### config.mk
export PLATFORM = ihp-sg13g2
export DESIGN_NAME = adder_acc_ctrl
export DESIGN_NICKNAME = d
export VERILOG_FILES = /design/src/rtl/adder_acc_ctrl.sv
export SDC_FILE = /design/constraint.sdc
export NUM_CORES = 1
export LEC_CHECK = 0
export BUFFER_PORTS_ARGS = -buffer_cell sg13g2_buf_1
export CAP_MARGIN = 20
export CORE_MARGIN = 24
export CORE_UTILIZATION = 60
export DETAILED_ROUTE_END_ITERATION = 7
export HOLD_SLACK_MARGIN = 0.1
export PLACE_DENSITY = 0.92
export SLEW_MARGIN = 40
export SYNTH_ARGS = -nofsm -noshare
export SYNTH_HDL_FRONTEND = slang
export SYNTH_SLANG_ARGS = --single-unit
### constraint.sdc
create_clock -name clk -period 2.68 [get_ports clk]
set_clock_uncertainty 0.05 [all_clocks]
set_input_delay 0.134 -clock clk [delete_from_list [all_inputs] [get_ports clk]]
set_output_delay 0.134 -clock clk [all_outputs]
set_load 0.01 [all_outputs]
### src/rtl/adder_acc_ctrl.sv
// Beat sequencer and adder-tree accumulator between DSP-output collection and layer write-back.
// Optional macro ADDER_ACC_SAT_EN: saturate accumulator updates to signed ACC_W limits.
module adder_acc_ctrl #(
    parameter int unsigned DATA_W   = 16,
    parameter int unsigned N_INPUTS = 4,
    parameter int unsigned ACC_W    = 32,
    parameter int unsigned LEN_W    = 16
) (
    input  logic                         clk,
    input  logic                         rst,
    input  logic                         start,
    input  logic [LEN_W-1:0]             cfg_len,
    output logic                         busy,
    input  logic                         in_valid,
    output logic                         in_ready,
    input  logic [N_INPUTS*DATA_W-1:0]   data_in,
    output logic                         out_valid,
    input  logic                         out_ready,
    output logic [ACC_W-1:0]             data_out,
    output logic                         done
);

    typedef enum logic [1:0] {
        StIdle,
        StAcc,
        StDrain,
        StDone
    } state_e;

    state_e             state_q, state_d;
    logic [LEN_W-1:0]   len_q, len_d;
    logic [LEN_W-1:0]   cnt_q, cnt_d;
    logic [ACC_W-1:0]   acc_q, acc_d;
    logic [ACC_W-1:0]   sum_q, sum_d;
    logic               sum_v_q, sum_v_d;
    logic               done_q, done_d;
    logic [ACC_W-1:0]   tree_sum;
    logic [ACC_W-1:0]   acc_next;

    // Lanes are sign-extended to ACC_W before summing; the tree wraps modulo 2^ACC_W.
    always_comb begin
        tree_sum = '0;
        for (int i = 0; i < int'(N_INPUTS); i++) begin
            tree_sum = tree_sum + ACC_W'($signed(data_in[i*DATA_W +: DATA_W]));
        end
    end

`ifdef ADDER_ACC_SAT_EN
    localparam logic [ACC_W-1:0] AccMax = {1'b0, {(ACC_W-1){1'b1}}};
    localparam logic [ACC_W-1:0] AccMin = {1'b1, {(ACC_W-1){1'b0}}};
    logic [ACC_W:0] acc_wide;

    always_comb begin
        acc_wide = {acc_q[ACC_W-1], acc_q} + {sum_q[ACC_W-1], sum_q};
        // Top two bits disagree only on signed overflow; the extra bit gives the true sign.
        if (acc_wide[ACC_W] != acc_wide[ACC_W-1]) begin
            acc_next = acc_wide[ACC_W] ? AccMin : AccMax;
        end else begin
            acc_next = acc_wide[ACC_W-1:0];
        end
    end
`else
    always_comb begin
        acc_next = acc_q + sum_q;
    end
`endif

    always_comb begin
        state_d   = state_q;
        len_d     = len_q;
        cnt_d     = cnt_q;
        acc_d     = acc_q;
        sum_d     = sum_q;
        sum_v_d   = 1'b0;
        done_d    = 1'b0;
        in_ready  = 1'b0;
        out_valid = 1'b0;
        busy      = (state_q != StIdle);

        if (sum_v_q) begin
            acc_d = acc_next;
        end

        unique case (state_q)
            StIdle: begin
                if (start) begin
                    len_d   = cfg_len;
                    cnt_d   = '0;
                    acc_d   = '0;
                    state_d = (cfg_len == '0) ? StDone : StAcc;
                end
            end
            StAcc: begin
                in_ready = 1'b1;
                if (in_valid) begin
                    sum_d   = tree_sum;
                    sum_v_d = 1'b1;
                    cnt_d   = cnt_q + LEN_W'(1);
                    if (cnt_d == len_q) begin
                        state_d = StDrain;
                    end
                end
            end
            StDrain: begin
                state_d = StDone;
            end
            StDone: begin
                out_valid = 1'b1;
                if (out_ready) begin
                    done_d  = 1'b1;
                    state_d = StIdle;
                end
            end
            default: begin
                state_d = StIdle;
            end
        endcase
    end

    always_ff @(posedge clk) begin
        if (rst) begin
            state_q <= StIdle;
            len_q   <= '0;
            cnt_q   <= '0;
            acc_q   <= '0;
            sum_q   <= '0;
            sum_v_q <= 1'b0;
            done_q  <= 1'b0;
        end else begin
            state_q <= state_d;
            len_q   <= len_d;
            cnt_q   <= cnt_d;
            acc_q   <= acc_d;
            sum_q   <= sum_d;
            sum_v_q <= sum_v_d;
            done_q  <= done_d;
        end
    end

    assign data_out = acc_q;
    assign done     = done_q;

endmodule

Yosys cells after proc, flatten, opt, wreduce, memory -nomap -nowiden --
Index checks and enable logic that the tools add are counted.
Storage, ports and cells: flip-flop bits (word level) 100, output and inout port bits 36, logic and storage cells 48
Operators by class: $add $sub $neg 5, equal/unequal tests 8, muxes and demuxes 16, bitwise operators 2, reduce and logical (&&, ||, !) cells 10
Operator list (count):
- $mux W32 | 3
- $add A32 B32 Y32 | 1
- $mux W16 | 2
- $pmux W16 S2 | 1
- $add A18 B16 Y19 | 1
- $add A17 B16 Y18 | 1
- $add A16 B16 Y17 | 1
- $add A16 B1 Y16 const B | 1
- $eq A16 B16 Y1 | 1
- $logic_not A16 Y1 | 1
- $mux W2 | 5
- $ne A2 B2 Y1 const B | 4
- $pmux W2 S4 | 1
- $eq A2 B2 Y1 const B | 2
- $mux W1 | 4
- $reduce_and A2 Y1 | 2
- $reduce_and A4 Y1 | 1
- $reduce_bool A2 Y1 | 2
- $reduce_or A2 Y1 | 2
- $reduce_and A3 Y1 | 1
- $eq A2 B1 Y1 const B | 1
- $logic_not A2 Y1 | 1
- $not A1 Y1 | 2

Logic depth before layout (Yosys ltp) --
Gate-level depths: netlist (run 1).
depth after elaboration 5, mapped depth 18, gate-level depth less buffers 13

Worst setup path before layout (run 1) --
Ideal clock, no wire load.
kind flip-flop to flip-flop, from register acc_q[0], in the netlist data_out[0], to register acc_q[31], in the netlist data_out[31], setup time 119 ps, arrival time 1965 ps, required time 2511 ps, setup slack 546 ps, stages on the path, launching flop included 16, path buffers 2, cells stage by stage dfrbpq_1 -> and2_1 -> a221oi_1 -> o21ai_1 -> a221oi_1 -> o21ai_1 -> buf_2 -> a22oi_1 -> o21ai_1 -> a21oi_1 -> or4_1 -> buf_2 -> or4_1 -> nor2_2 -> or3_1 -> and3_1
On the way: cells in the longest elaborated chain, start to end 4
Ends and longest elaborated chain:
- start, declared | RTL line 33 | logic [ACC_W-1:0] acc_q, acc_d;
- start signal, assigned | RTL line 125 | acc_q <= '0;
- start signal, assigned | RTL line 133 | acc_q <= acc_d;
- $add A32 B32 Y32 * | RTL line 64 | acc_next = acc_q + sum_q;
- $mux W32 * | RTL line 80 | if (sum_v_q) begin
- $mux W32 | RTL line 86 | if (start) begin
- $mux W32 * | RTL line 84 | unique case (state_q)
Every way passes the cells marked *; elsewhere a longest branch is shown, timed or not. A chain may end at the register's enable or synchronous reset.

Worst setup path after layout (run 1) --
Ends and elaborated chain as after synthesis.

==> run_summary.xml, run 1 <==
<?xml version="1.0" encoding="UTF-8"?>
<metrics>
  <group name="worst_setup_path">
    <metric name="arrival_time_at_the_worst_endpoint" unit="ns">2.53</metric>
    <metric name="setup.worst_path.end_class" unit="">flip-flop</metric>
    <metric name="timing.reg2reg.worst_path_depth" unit="">13</metric>
    <metric name="critical_path_class" unit="">flip-flop to flip-flop</metric>
    <metric name="startpoint_type" unit="">flip-flop</metric>
    <metric name="cp.required" unit="ns">2.80</metric>
    <metric name="path_max_fanout" unit="">6</metric>
  </group>
  <group name="timing">
    <metric name="maxClockFrequency" unit="MHz">416</metric>
    <metric name="setup_viol" unit="">0</metric>
    <metric name="min_period" unit="ns">2.40</metric>
    <metric name="slew_headroom" unit="%">86.4</metric>
    <metric name="max_fanout_violation_count" unit="">1</metric>
    <metric name="timing_max_transition_violations_final" unit="">0</metric>
    <metric name="setup_ws" unit="ns">0.276</metric>
    <metric name="fin_crit_sh" unit="%">89.7</metric>
    <metric name="setup-tns-final" unit="ns">0</metric>
    <metric name="hold_viol" unit="">0</metric>
    <metric name="worstMarginPinSlew" unit="ns">0.341</metric>
    <metric name="grt_setup_unrepaired" unit="">no</metric>
  </group>
  <group name="power">
    <metric name="power_per_cell_area" unit="mW/mm2">247</metric>
    <metric name="net-switching-power" unit="mW">0.949</metric>
    <metric name="internal_power" unit="mW">3.05</metric>
    <metric name="report.power.total" unit="mW">4.00</metric>
    <metric name="power.switching_fraction" unit="%">23.7</metric>
    <metric name="comb_power_share" unit="%">20.7</metric>
    <metric name="clockPowerShare" unit="%">33.2</metric>
    <metric name="power.sequential.fraction" unit="%">46.1</metric>
    <metric name="worst_ir_drop_vdd" unit="mV">6.65</metric>
    <metric name="power.leakage" unit="nW">479</metric>
  </group>
  <group name="global_routing">
    <metric name="number_of_antenna_violations_at_the_first_check_in_global_routing" unit="">0</metric>
    <metric name="grt_overflow_total" unit="">0</metric>
    <metric name="gr-usage-all-layers" unit="%">9.58</metric>
    <metric name="via_count_of_the_first_global_routing_pass" unit="">7899</metric>
    <metric name="grt_first_pass_wirelength" unit="mm">46.8</metric>
    <metric name="grt_start_max_net_pins" unit="">17</metric>
  </group>
  <group name="synthesis">
    <metric name="synth_most_common_cell" unit="">sg13g2_nor2_1</metric>
    <metric name="cell_area_after_technology_mapping" unit="mm2">0.0141</metric>
    <metric name="postSynthCellCount" unit="">1119</metric>
    <metric name="post_synth_main_area_contributors" unit="">sg13g2_dfrbpq_1 (30%), sg13g2_xnor2_1 (10%), sg13g2_nor2_1 (7.3%), sg13g2_a21oi_1 (6.5%), sg13g2_nand2_1 (6.5%)</metric>
    <metric name="synth-warning-count" unit="">1</metric>
    <metric name="yosys-top-cells-count" unit="">sg13g2_nor2_1 (143), sg13g2_nand2_1 (126), sg13g2_a21oi_1 (102)</metric>
    <metric name="synth_largest_type_area_fraction" unit="%">29.8</metric>
    <metric name="ys_seq_area_share" unit="%">29.8</metric>
    <metric name="post-synth-top-area-cell" unit="">sg13g2_dfrbpq_1</metric>
    <metric name="postSynthRegisterBits" unit="">86</metric>
    <metric name="synthFlopType" unit="">sg13g2_dfrbpq_1</metric>
    <metric name="ys_types" unit="">32</metric>
    <metric name="syn_avg_cell_area" unit="um2">12.6</metric>
  </group>
  <group name="routing">
    <metric name="drt-vias-per-instance" unit="">6.10</metric>
    <metric name="avgRoutedWirePerCell" unit="um">22.1</metric>
    <metric name="detail-route-antenna-nets" unit="">0</metric>
    <metric name="vias" unit="">7997</metric>
    <metric name="finalWirelength" unit="mm">29.0</metric>
    <metric name="routed_metal2_length" unit="mm">14.8</metric>
    <metric name="first_pass_iters" unit="">5</metric>
    <metric name="metal3_length" unit="mm">12.5</metric>
    <metric name="drt_drc_violations_left" unit="">0</metric>
    <metric name="metal4_wire_len" unit="mm">1.61</metric>
    <metric name="dr.first_iter.drc_count" unit="">618</metric>
  </group>
  <group name="floorplanning">
    <metric name="core_area" unit="mm2">0.0226</metric>
    <metric name="die_area" unit="mm2">0.0406</metric>
    <metric name="fp.dieW" unit="um">202</metric>
    <metric name="floorplan.rows" unit="">39</metric>
    <metric name="die_height" unit="um">202</metric>
    <metric name="floorplan.initialDensity" unit="%">62.7</metric>
    <metric name="pin_count" unit="">121</metric>
    <metric name="tap_cells" unit="">0</metric>
  </group>
  <group name="clocking">
    <metric name="insertion_delay" unit="ns">0.30</metric>
    <metric name="tritoncts.num_buffers" unit="">17</metric>
    <metric name="cts.htree.levels" unit="">4</metric>
    <metric name="cts_hold_repair.buffers" unit="">19</metric>
    <metric name="cts.sinks" unit="">86</metric>
    <metric name="clock_tree.root_cell" unit="">sg13g2_buf_8</metric>
    <metric name="tritoncts" unit="">done</metric>
    <metric name="post_cts_resized" unit="">0</metric>
    <metric name="setup_repair_bufs_after_cts" unit="">0</metric>
    <metric name="cts.reportedPaths.clkPinSlew" unit="ns">0.03</metric>
    <metric name="cts_buffer_depth" unit="">2</metric>
  </group>
  <group name="final_layout">
    <metric name="antennaDiodeCount" unit="">0</metric>
    <metric name="finalInstanceArea" unit="mm2">0.0162</metric>
    <metric name="drive_above_1_share" unit="%">1.53</metric>
    <metric name="areaGrowthSynthToFinish" unit="%">14.6</metric>
    <metric name="fin_nets" unit="">1388</metric>
    <metric name="fillerInstances" unit="">1102</metric>
  </group>
  <group name="run_status">
    <metric name="run_status" unit="">complete, but fails checks</metric>
    <metric name="violations" unit="">max-fanout violations</metric>
  </group>
  <group name="placed_design">
    <metric name="portBuffers" unit="">120</metric>
    <metric name="gp_routability_congestion" unit="">0.547</metric>
    <metric name="dp_slack" unit="ns">0.167</metric>
    <metric name="placed_cell_area" unit="mm2">0.0151</metric>
    <metric name="detailedPlacementHpwl" unit="mm">22.1</metric>
  </group>
  <group name="min_path">
    <metric name="worst_min_delay_path_class" unit="">input pin to flip-flop</metric>
    <metric name="worst_hold_path.num_cells" unit="">5</metric>
  </group>
  <group name="run">
    <metric name="drv.max_cap_violation_count" unit="">0</metric>
  </group>
</metrics>
==> power by group through the flow <==
stage,Clock (mW),Combinational [mW],Sequential [mW]
2_1_floorplan,0,0.664,1.83
3_3_place_gp,0,0.761,1.85
3_5_place_dp,0,0.787,1.86
4_1_cts,1.34,0.812,1.84
5_1_grt,1.38,0.929,1.85
6_report,1.33,0.827,1.84
==> cells in the final DEF (no fill, tap or decap), types with 2 or more instances in the layout <==
master and n:
sg13g2_mux2_1 6, sg13g2_a21o_1 22, sg13g2_buf_16 16, sg13g2_nand2b_1 19
sg13g2_nor2_2 2, sg13g2_a22oi_1 25, sg13g2_and3_1 14, sg13g2_nand2_1 126
sg13g2_nor2b_1 16, sg13g2_nand4_1 20, sg13g2_dfrbpq_1 86, sg13g2_dlygate4sd3_1 19
sg13g2_buf_1 156, sg13g2_or3_1 5, sg13g2_and4_1 6, sg13g2_a21oi_1 102
sg13g2_inv_1 48, sg13g2_xnor2_1 98, sg13g2_tiehi 86, sg13g2_and2_1 35
sg13g2_nor2_1 143, sg13g2_nand3b_1 7, sg13g2_nand3_1 25, sg13g2_xor2_1 44
sg13g2_o21ai_1 89, sg13g2_or4_1 3, sg13g2_or2_1 25, sg13g2_nor4_1 13
sg13g2_a221oi_1 16, sg13g2_nor3_1 37
==> cells by family after synthesis <==
logic type | count (synthesis) | share of synthesized area, %
other cells | 1 | 0.0513
mux | 6 | 0.770
simple gates | 497 | 29.9
compound gates | 254 | 17.8
buf+inv | 133 | 7.12
flops | 86 | 29.8
xor+xnor | 142 | 14.6
==> worst paths after layout <==
kind                     from           end  slack [ns]
hold reg to reg     len_q[10]     len_q[10]        0.26
hold / removal    data_in[63]     sum_q[30]        0.12
setup reg to reg  data_out[0]  data_out[31]        0.28
setup / recovery  data_out[0]  data_out[31]        0.28
==> metal layers <==
| layer | GRT usage [%] | share of wire, % |
|---|---|---|
| Metal5 | 0 | 0.045 |
| Metal3 | 14.9 | 43 |
| Metal2 | 24.1 | 51 |
| Metal4 | 0.398 | 5.5 |
==> worst max-delay path: stages (launching register included) <==
cell             delay [ns]
sg13g2_dfrbpq_1        0.21
sg13g2_and2_1          0.14
sg13g2_a221oi_1        0.12
sg13g2_o21ai_1         0.14
sg13g2_a221oi_1        0.10
sg13g2_o21ai_1         0.16
sg13g2_a22oi_1         0.20
sg13g2_o21ai_1         0.26
sg13g2_a21oi_1         0.13
sg13g2_or4_1           0.29
sg13g2_or4_1           0.21
sg13g2_nor2_2          0.08
sg13g2_or3_1           0.09
sg13g2_and3_1          0.11
==> sequential cells by signal, summed over array words and instances, names as in the netlist <==
name / flops
sum_q: 18
len_q: 16
sum_v_q: 1
cnt_q: 16
done: 1
data_out: 32
state_q: 2
==> through the flow <==
step                cells  util [%]  hold slack (ns)
floorplan            1204         -            0.172
CTS                  1311      71.8            0.112
finish               1311      71.8            0.118
detailed placement   1265      66.9            0.249
global route         1311      71.8            0.135
global placement     1265      66.9            0.248
==> area by class of cell <==
| class | instances | area [um2] | share of cell area [%] |
|---|---|---|---|
| clock buffers | 17 | 749 | 4.62 |
| clock inverters | 10 | 54.4 | 0.336 |
| inverters | 38 | 207 | 1.28 |
| multi-input cells | 899 | 8920 | 55.0 |
| flip-flops and latches | 86 | 4210 | 26.0 |
| tie cells | 86 | 624 | 3.85 |
| repair buffers | 175 | 1440 | 8.90 |
Power figures use the tool's default switching activity.
==> inputs of run 2 (changes only) <==
Settings changed: GPL_TIMING_DRIVEN from default to 0.
==> run 2 against run 1 <==
  * The run still ends with max-fanout violations unresolved
  * Critical endpoint is now state_q[1]
  * Sequential share of layout area shrank 1.1 points
  * Total power rose by 1.7%
  * Critical path depth grew 4
  * Fmax is 2.7% lower
  * First-iteration DRC count is 39% higher
  * Sequential power hardly changed
  * Hold slack better by 0.028 ns
  * Clock power about the same
  * Global-route usage grew 1.2 points
  * Sequential cell count did not move
  * Register-to-register slack worse by 0.07 ns
==> run_summary.xml, run 2 (synthesis results as in run 1) <==
<?xml version="1.0" encoding="UTF-8"?>
<metrics>
  <group name="timing">
    <metric name="max_fanout_violation_count" unit="">1</metric>
    <metric name="slew_headroom" unit="%">86.6</metric>
    <metric name="hold_viol" unit="">0</metric>
    <metric name="timing_max_transition_violations_final" unit="">0</metric>
    <metric name="setup-tns-final" unit="ns">0</metric>
    <metric name="maxClockFrequency" unit="MHz">405</metric>
    <metric name="fin_hold_ws" unit="ns">0.146</metric>
    <metric name="fin_crit_sh" unit="%">92.2</metric>
    <metric name="min_period" unit="ns">2.47</metric>
    <metric name="grt_setup_unrepaired" unit="">no</metric>
    <metric name="setup_viol" unit="">0</metric>
    <metric name="worstMarginPinSlew" unit="ns">0.336</metric>
  </group>
  <group name="power">
    <metric name="worst_ir_drop_vdd" unit="mV">14.3</metric>
    <metric name="net-switching-power" unit="mW">0.982</metric>
    <metric name="clockPowerShare" unit="%">32.8</metric>
    <metric name="power.sequential.fraction" unit="%">44.9</metric>
    <metric name="power.leakage" unit="nW">463</metric>
    <metric name="power_per_cell_area" unit="mW/mm2">240</metric>
    <metric name="internal_power" unit="mW">3.08</metric>
    <metric name="report.power.total" unit="mW">4.07</metric>
    <metric name="comb_power_share" unit="%">22.3</metric>
    <metric name="power.switching_fraction" unit="%">24.1</metric>
  </group>
  <group name="floorplanning">
    <metric name="die_area" unit="mm2">0.0406</metric>
    <metric name="floorplan.initialDensity" unit="%">62.7</metric>
    <metric name="floorplan.rows" unit="">39</metric>
    <metric name="core_area" unit="mm2">0.0226</metric>
    <metric name="pin_count" unit="">121</metric>
    <metric name="tap_cells" unit="">0</metric>
    <metric name="die_height" unit="um">202</metric>
    <metric name="fp.dieW" unit="um">202</metric>
  </group>
  <group name="run_status">
    <metric name="violations" unit="">max-fanout violations</metric>
    <metric name="run_status" unit="">complete, but fails checks</metric>
  </group>
  <group name="placed_design">
    <metric name="gp_routability_congestion" unit="">0.541</metric>
    <metric name="dpl.cell_count" unit="">1337</metric>
    <metric name="portBuffers" unit="">106</metric>
    <metric name="detailedPlacementHpwl" unit="mm">23.9</metric>
    <metric name="placed_cell_area" unit="mm2">0.0157</metric>
  </group>
  <group name="clocking">
    <metric name="clock_tree.root_cell" unit="">sg13g2_buf_8</metric>
    <metric name="cts_buffer_depth" unit="">2</metric>
    <metric name="tritoncts.num_buffers" unit="">17</metric>
    <metric name="cts.sinks" unit="">86</metric>
    <metric name="cts.reportedPaths.clkPinSlew" unit="ns">0.03</metric>
    <metric name="insertion_delay" unit="ns">0.30</metric>
    <metric name="tritoncts" unit="">done</metric>
    <metric name="cts.htree.levels" unit="">4</metric>
  </group>
  <group name="global_routing">
    <metric name="via_count_of_the_first_global_routing_pass" unit="">8159</metric>
    <metric name="grt_overflow_total" unit="">0</metric>
    <metric name="number_of_antenna_violations_at_the_first_check_in_global_routing" unit="">0</metric>
    <metric name="grt_first_pass_wirelength" unit="mm">51.4</metric>
    <metric name="grt_start_max_net_pins" unit="">17</metric>
    <metric name="gr-usage-all-layers" unit="%">10.8</metric>
  </group>
  <group name="min_path">
    <metric name="worst_min_delay_path_class" unit="">input pin to flip-flop</metric>
  </group>
  <group name="final_layout">
    <metric name="fin_nets" unit="">1464</metric>
    <metric name="drive_above_1_share" unit="%">2.96</metric>
    <metric name="mostFrequentLayoutCells" unit="">sg13g2_buf_1 (209), sg13g2_nor2_1 (143), sg13g2_nand2_1 (126)</metric>
    <metric name="final_common_cell" unit="">sg13g2_buf_1</metric>
    <metric name="finalInstanceArea" unit="mm2">0.0169</metric>
    <metric name="antennaDiodeCount" unit="">0</metric>
    <metric name="areaGrowthSynthToFinish" unit="%">19.5</metric>
    <metric name="finalNonFillerCells" unit="">1387</metric>
    <metric name="largest_reg_flops" unit="">32</metric>
  </group>
  <group name="worst_setup_path">
    <metric name="arrival_time_at_the_worst_endpoint" unit="ns">2.59</metric>
    <metric name="critical_path_class" unit="">flip-flop to flip-flop</metric>
    <metric name="setup.worst_path.end_class" unit="">flip-flop</metric>
    <metric name="cp.required" unit="ns">2.80</metric>
    <metric name="startpoint_type" unit="">flip-flop</metric>
    <metric name="path_max_fanout" unit="">7</metric>
  </group>
  <group name="routing">
    <metric name="detail-route-antenna-nets" unit="">0</metric>
    <metric name="finalWirelength" unit="mm">33.1</metric>
    <metric name="drt-vias-per-instance" unit="">6.09</metric>
    <metric name="vias" unit="">8450</metric>
    <metric name="dr.first_iter.drc_count" unit="">862</metric>
    <metric name="first_pass_iters" unit="">5</metric>
    <metric name="drt_drc_violations_left" unit="">0</metric>
    <metric name="avgRoutedWirePerCell" unit="um">23.9</metric>
  </group>
  <group name="run">
    <metric name="drv.max_cap_violation_count" unit="">0</metric>
  </group>
</metrics>
-- run 2: cell count changes in the layout (fill, tap and decap cells not counted), sizes merged --
cell,before,now
dlygate4sd3,19,22
buf,173,246
-- run 2: critical path, stage by stage, from the launching register on --
cell	delay, ns
sg13g2_dfrbpq_1	0.17
sg13g2_buf_2	0.12
sg13g2_and4_1	0.17
sg13g2_buf_2	0.13
sg13g2_and4_1	0.19
sg13g2_buf_1	0.12
sg13g2_and2_1	0.11
sg13g2_buf_1	0.11
sg13g2_and2_1	0.12
sg13g2_and3_1	0.12
sg13g2_buf_1	0.12
sg13g2_nand4_1	0.16
sg13g2_mux2_1	0.17
sg13g2_nor4_2	0.18
sg13g2_nor2b_1	0.08
sg13g2_a21oi_1	0.09
sg13g2_a21oi_1	0.08
sg13g2_nor2_1	0.06
-- run 2: per-layer routing --
metal   vias up  GRT usage [%]  routed length, um  part of all wire [%]
Metal5        -              0                135                  0.41
Metal4       28           2.13               3540                    11
Metal3      485           15.7              13500                    41
Metal2     3665           26.8              15900                    48
Metal1     4272              -                  -                     -
-- run 2: metrics by stage --
stage / util [%] / setup WS [ns]
after floorplan: - / 0.546
after global placement: 68.8 / 0.271
after detailed placement: 69.7 / 0.213
after CTS: 74.8 / 0.102
after global routing: 74.9 / 0.0391
final: 74.9 / 0.210
-- run 2: repair_timing --
item	CTS	global route
resized for setup	0	1
endpoints found under the hold margin	19	0
hold buffers	22	0
setup buffers	0	1
endpoints found under the setup margin	0	4
-- run 2: final cells by class --
class / count / area [um2]
multi-input cells: 899 / 8930
fillers: 996 / 5670
flip-flops and latches: 86 / 4210
repair buffers: 156 / 1330
plain buffers: 95 / 800
clock buffers: 17 / 749
tie cells: 86 / 624
inverters: 38 / 207
clock inverters: 10 / 54.4
-- run 2: power by group through the flow --
stage	combinational, mW	sequential [mW]	clock, mW
after detailed placement	0.854	1.84	0
final	0.906	1.83	1.33
after floorplan	0.664	1.83	0
after CTS	0.885	1.83	1.33
after global routing	1.01	1.83	1.39
after global placement	0.811	1.84	0
-- run 2: final timing paths --
kind / from / endpoint / slack, ns / depth (start not counted)
setup / recovery: cnt_q[2] / state_q[1] / 0.21 / 17
hold / removal: data_in[63] / sum_q[30] / 0.15 / 5
setup reg to reg: cnt_q[2] / state_q[1] / 0.21 / 17
hold reg to reg: len_q[10] / len_q[10] / 0.27 / 2
==> inputs of run 3 (changes only) <==
Settings changed: ABC_AREA from default to 1, ABC_CLOCK_PERIOD_IN_PS from default to 2680, CTS_BUF_LIST from default to sg13g2_buf_8, PLACE_DENSITY 0.92 to 0.93.
==> run 3 against run 2 <==
  * The flow finishes with violations (max-fanout violations, negative setup slack)
  * Design area shrank 12%
  * Fmax is 9.1% lower
  * Global-route usage fell by 0.67 points
  * Hold slack worse by 0.0035 ns
  * Combinational power is 2% lower
  * Via count is 16% lower
  * First-iteration DRC count down 31%
==> run_summary.xml, run 3 <==
<?xml version="1.0" encoding="UTF-8"?>
<metrics>
  <group name="placed_design">
    <metric name="dp_slack" unit="ns">0.139</metric>
    <metric name="gp_routability_congestion" unit="">0.511</metric>
    <metric name="placed_cell_area" unit="mm2">0.0139</metric>
    <metric name="detailedPlacementHpwl" unit="mm">20.4</metric>
    <metric name="portBuffers" unit="">119</metric>
  </group>
  <group name="timing">
    <metric name="min_period" unit="ns">2.72</metric>
    <metric name="worstMarginPinSlew" unit="ns">0.375</metric>
    <metric name="max_fanout_violation_count" unit="">1</metric>
    <metric name="fin_hold_ws" unit="ns">0.143</metric>
    <metric name="setup-tns-final" unit="ns">-0.0392</metric>
    <metric name="maxClockFrequency" unit="MHz">368</metric>
    <metric name="setup_ws" unit="ns">-0.0392</metric>
    <metric name="grt_setup_unrepaired" unit="">yes</metric>
    <metric name="fin_crit_sh" unit="%">101</metric>
    <metric name="timing_max_transition_violations_final" unit="">0</metric>
    <metric name="setup_viol" unit="">1</metric>
    <metric name="slew_headroom" unit="%">85.0</metric>
    <metric name="hold_viol" unit="">0</metric>
  </group>
  <group name="routing">
    <metric name="vias" unit="">7130</metric>
    <metric name="avgRoutedWirePerCell" unit="um">21.9</metric>
    <metric name="drt_drc_violations_left" unit="">0</metric>
    <metric name="drt-vias-per-instance" unit="">5.64</metric>
    <metric name="first_pass_iters" unit="">5</metric>
    <metric name="detail-route-antenna-nets" unit="">0</metric>
    <metric name="dr.first_iter.drc_count" unit="">593</metric>
    <metric name="finalWirelength" unit="mm">27.7</metric>
  </group>
  <group name="power">
    <metric name="worst_ir_drop_vdd" unit="mV">4.03</metric>
    <metric name="power.leakage" unit="nW">413</metric>
    <metric name="report.power.total" unit="mW">3.60</metric>
    <metric name="power_per_cell_area" unit="mW/mm2">242</metric>
  </group>
  <group name="clocking">
    <metric name="clock_tree.root_cell" unit="">sg13g2_buf_8</metric>
    <metric name="cts.sinks" unit="">86</metric>
    <metric name="cts_buffer_depth" unit="">2</metric>
    <metric name="insertion_delay" unit="ns">0.24</metric>
    <metric name="cts.reportedPaths.clkPinSlew" unit="ns">0.04</metric>
    <metric name="tritoncts.num_buffers" unit="">17</metric>
    <metric name="cts.htree.levels" unit="">4</metric>
    <metric name="tritoncts" unit="">done</metric>
  </group>
  <group name="worst_setup_path">
    <metric name="arrival_time_at_the_worst_endpoint" unit="ns">2.77</metric>
    <metric name="slowest_delay" unit="ns">0.22</metric>
    <metric name="cp.required" unit="ns">2.73</metric>
    <metric name="crit_path_slowest_cell" unit="">sg13g2_xor2_1</metric>
    <metric name="crit_path_frequent_cell" unit="">sg13g2_inv_2</metric>
    <metric name="setup.worst_path.end_class" unit="">flip-flop</metric>
    <metric name="startpoint_type" unit="">flip-flop</metric>
    <metric name="path_max_fanout" unit="">2</metric>
    <metric name="critical_path_class" unit="">flip-flop to flip-flop</metric>
  </group>
  <group name="run_status">
    <metric name="run_status" unit="">complete, but fails checks</metric>
    <metric name="violations" unit="">max-fanout violations, negative setup slack</metric>
  </group>
  <group name="synthesis">
    <metric name="yosys-top-cells-count" unit="">sg13g2_nand2_1 (131), sg13g2_inv_1 (115), sg13g2_xnor2_1 (105)</metric>
    <metric name="syn_avg_cell_area" unit="um2">12.6</metric>
    <metric name="ys_seq_area_share" unit="%">34.4</metric>
    <metric name="synth_largest_type_area_fraction" unit="%">34.4</metric>
    <metric name="postSynthRegisterBits" unit="">86</metric>
    <metric name="cell_area_after_technology_mapping" unit="mm2">0.0123</metric>
    <metric name="synth_most_common_cell" unit="">sg13g2_nand2_1</metric>
    <metric name="ys_types" unit="">34</metric>
    <metric name="synth-warning-count" unit="">1</metric>
    <metric name="post-synth-top-area-cell" unit="">sg13g2_dfrbpq_1</metric>
    <metric name="postSynthCellCount" unit="">971</metric>
    <metric name="synthFlopType" unit="">sg13g2_dfrbpq_1</metric>
    <metric name="post_synth_main_area_contributors" unit="">sg13g2_dfrbpq_1 (34%), sg13g2_xnor2_1 (12%), sg13g2_nand2_1 (7.8%), sg13g2_a21oi_1 (6.7%), sg13g2_nor2_1 (6.1%)</metric>
  </group>
  <group name="floorplanning">
    <metric name="die_height" unit="um">191</metric>
    <metric name="pin_count" unit="">121</metric>
    <metric name="fp.dieW" unit="um">191</metric>
    <metric name="die_area" unit="mm2">0.0365</metric>
    <metric name="floorplan.initialDensity" unit="%">61.5</metric>
    <metric name="core_area" unit="mm2">0.0199</metric>
    <metric name="tap_cells" unit="">0</metric>
    <metric name="floorplan.rows" unit="">37</metric>
  </group>
  <group name="final_layout">
    <metric name="largest_reg_flops" unit="">32</metric>
    <metric name="areaGrowthSynthToFinish" unit="%">21.0</metric>
    <metric name="drive_above_1_share" unit="%">7.27</metric>
    <metric name="final_common_cell" unit="">sg13g2_buf_1</metric>
    <metric name="mostFrequentLayoutCells" unit="">sg13g2_buf_1 (187), sg13g2_nand2_1 (130), sg13g2_inv_1 (125)</metric>
    <metric name="fin_nets" unit="">1342</metric>
    <metric name="finalInstanceArea" unit="mm2">0.0148</metric>
    <metric name="antennaDiodeCount" unit="">0</metric>
  </group>
  <group name="global_routing">
    <metric name="grt_overflow_total" unit="">0</metric>
    <metric name="grt_first_pass_wirelength" unit="mm">42.4</metric>
    <metric name="number_of_antenna_violations_at_the_first_check_in_global_routing" unit="">0</metric>
    <metric name="grt_start_max_net_pins" unit="">17</metric>
    <metric name="via_count_of_the_first_global_routing_pass" unit="">6759</metric>
    <metric name="gr-usage-all-layers" unit="%">10.1</metric>
  </group>
  <group name="run">
    <metric name="drv.max_cap_violation_count" unit="">0</metric>
  </group>
  <group name="min_path">
    <metric name="worst_min_delay_path_class" unit="">input pin to flip-flop</metric>
  </group>
</metrics>
-- run 3: power breakdown --
part	switching (mW)	internal, mW
Clock	0.356	0.473
Sequential	0.0432	1.84
Combinational	0.521	0.366
Total	0.921	2.68
-- run 3: worst paths after layout --
kind | cells after the start | slack, ns | endpoint | from
worst max-delay path | 30 | -0.04 | state_q[1] | cnt_q[0]
worst max register to register | 30 | -0.04 | state_q[1] | cnt_q[0]
worst min-delay path | 4 | 0.14 | sum_q[0] | data_in[48]
worst min register to register | 2 | 0.27 | cnt_q[12] | cnt_q[12]
-- run 3: logic make-up after synthesis --
kind of cell    after synthesis  share of synthesized area (%)
flops                        86                           34.4
compound gates              190                           14.6
simple gates                410                           27.9
buf+inv                     154                           7.68
other cells                   1                         0.0592
xor+xnor                    130                           15.4
-- run 3: worst max-delay path, delay by kind of cell (launching register included) --
kind | cells | cell delay [ns]
xor gates and xnor gates | 2 | 0.35
AOI/OAI and AO/OA | 2 | 0.21
DFF | 1 | 0.21
buffers and inverters | 11 | 0.48
and+or+nand+nor | 15 | 1.30
-- run 3: through the flow --
| step | utilization (%) | instances |
|---|---|---|
| 3_3_place_gp | 68.9 | 1175 |
| 6_report | 74.4 | 1265 |
| 2_1_floorplan | - | 1056 |
| 3_5_place_dp | 69.9 | 1201 |
| 5_1_grt | 74.4 | 1265 |
| 4_1_cts | 73.7 | 1247 |
-- run 3: routing by layer --
layer / routed length, um / vias to the layer above / GRT usage (%)
Metal4: 2810 / 11 / 1.33
Metal2: 14100 / 3100 / 26.2
Metal5: 57 / - / 0
Metal3: 10800 / 366 / 14.4
Metal1: - / 3653 / -
-- run 3: repair_timing --
action | in CTS | in global routing
setup endpoints to repair | 0 | 6
hold endpoints to repair | 21 | 0
setup buffers | 0 | 19
resized for setup | 0 | 10
hold buffers | 19 | 0
-- run 3: area by class of cell --
type	instances	area [um2]
plain buffers	26	205
fillers	877	5100
flip-flops and latches	86	4230
clock buffers	17	401
clock inverters	10	54.4
inverters	127	713
repair buffers	183	1500
multi-input cells	730	7120
tie cells	86	624
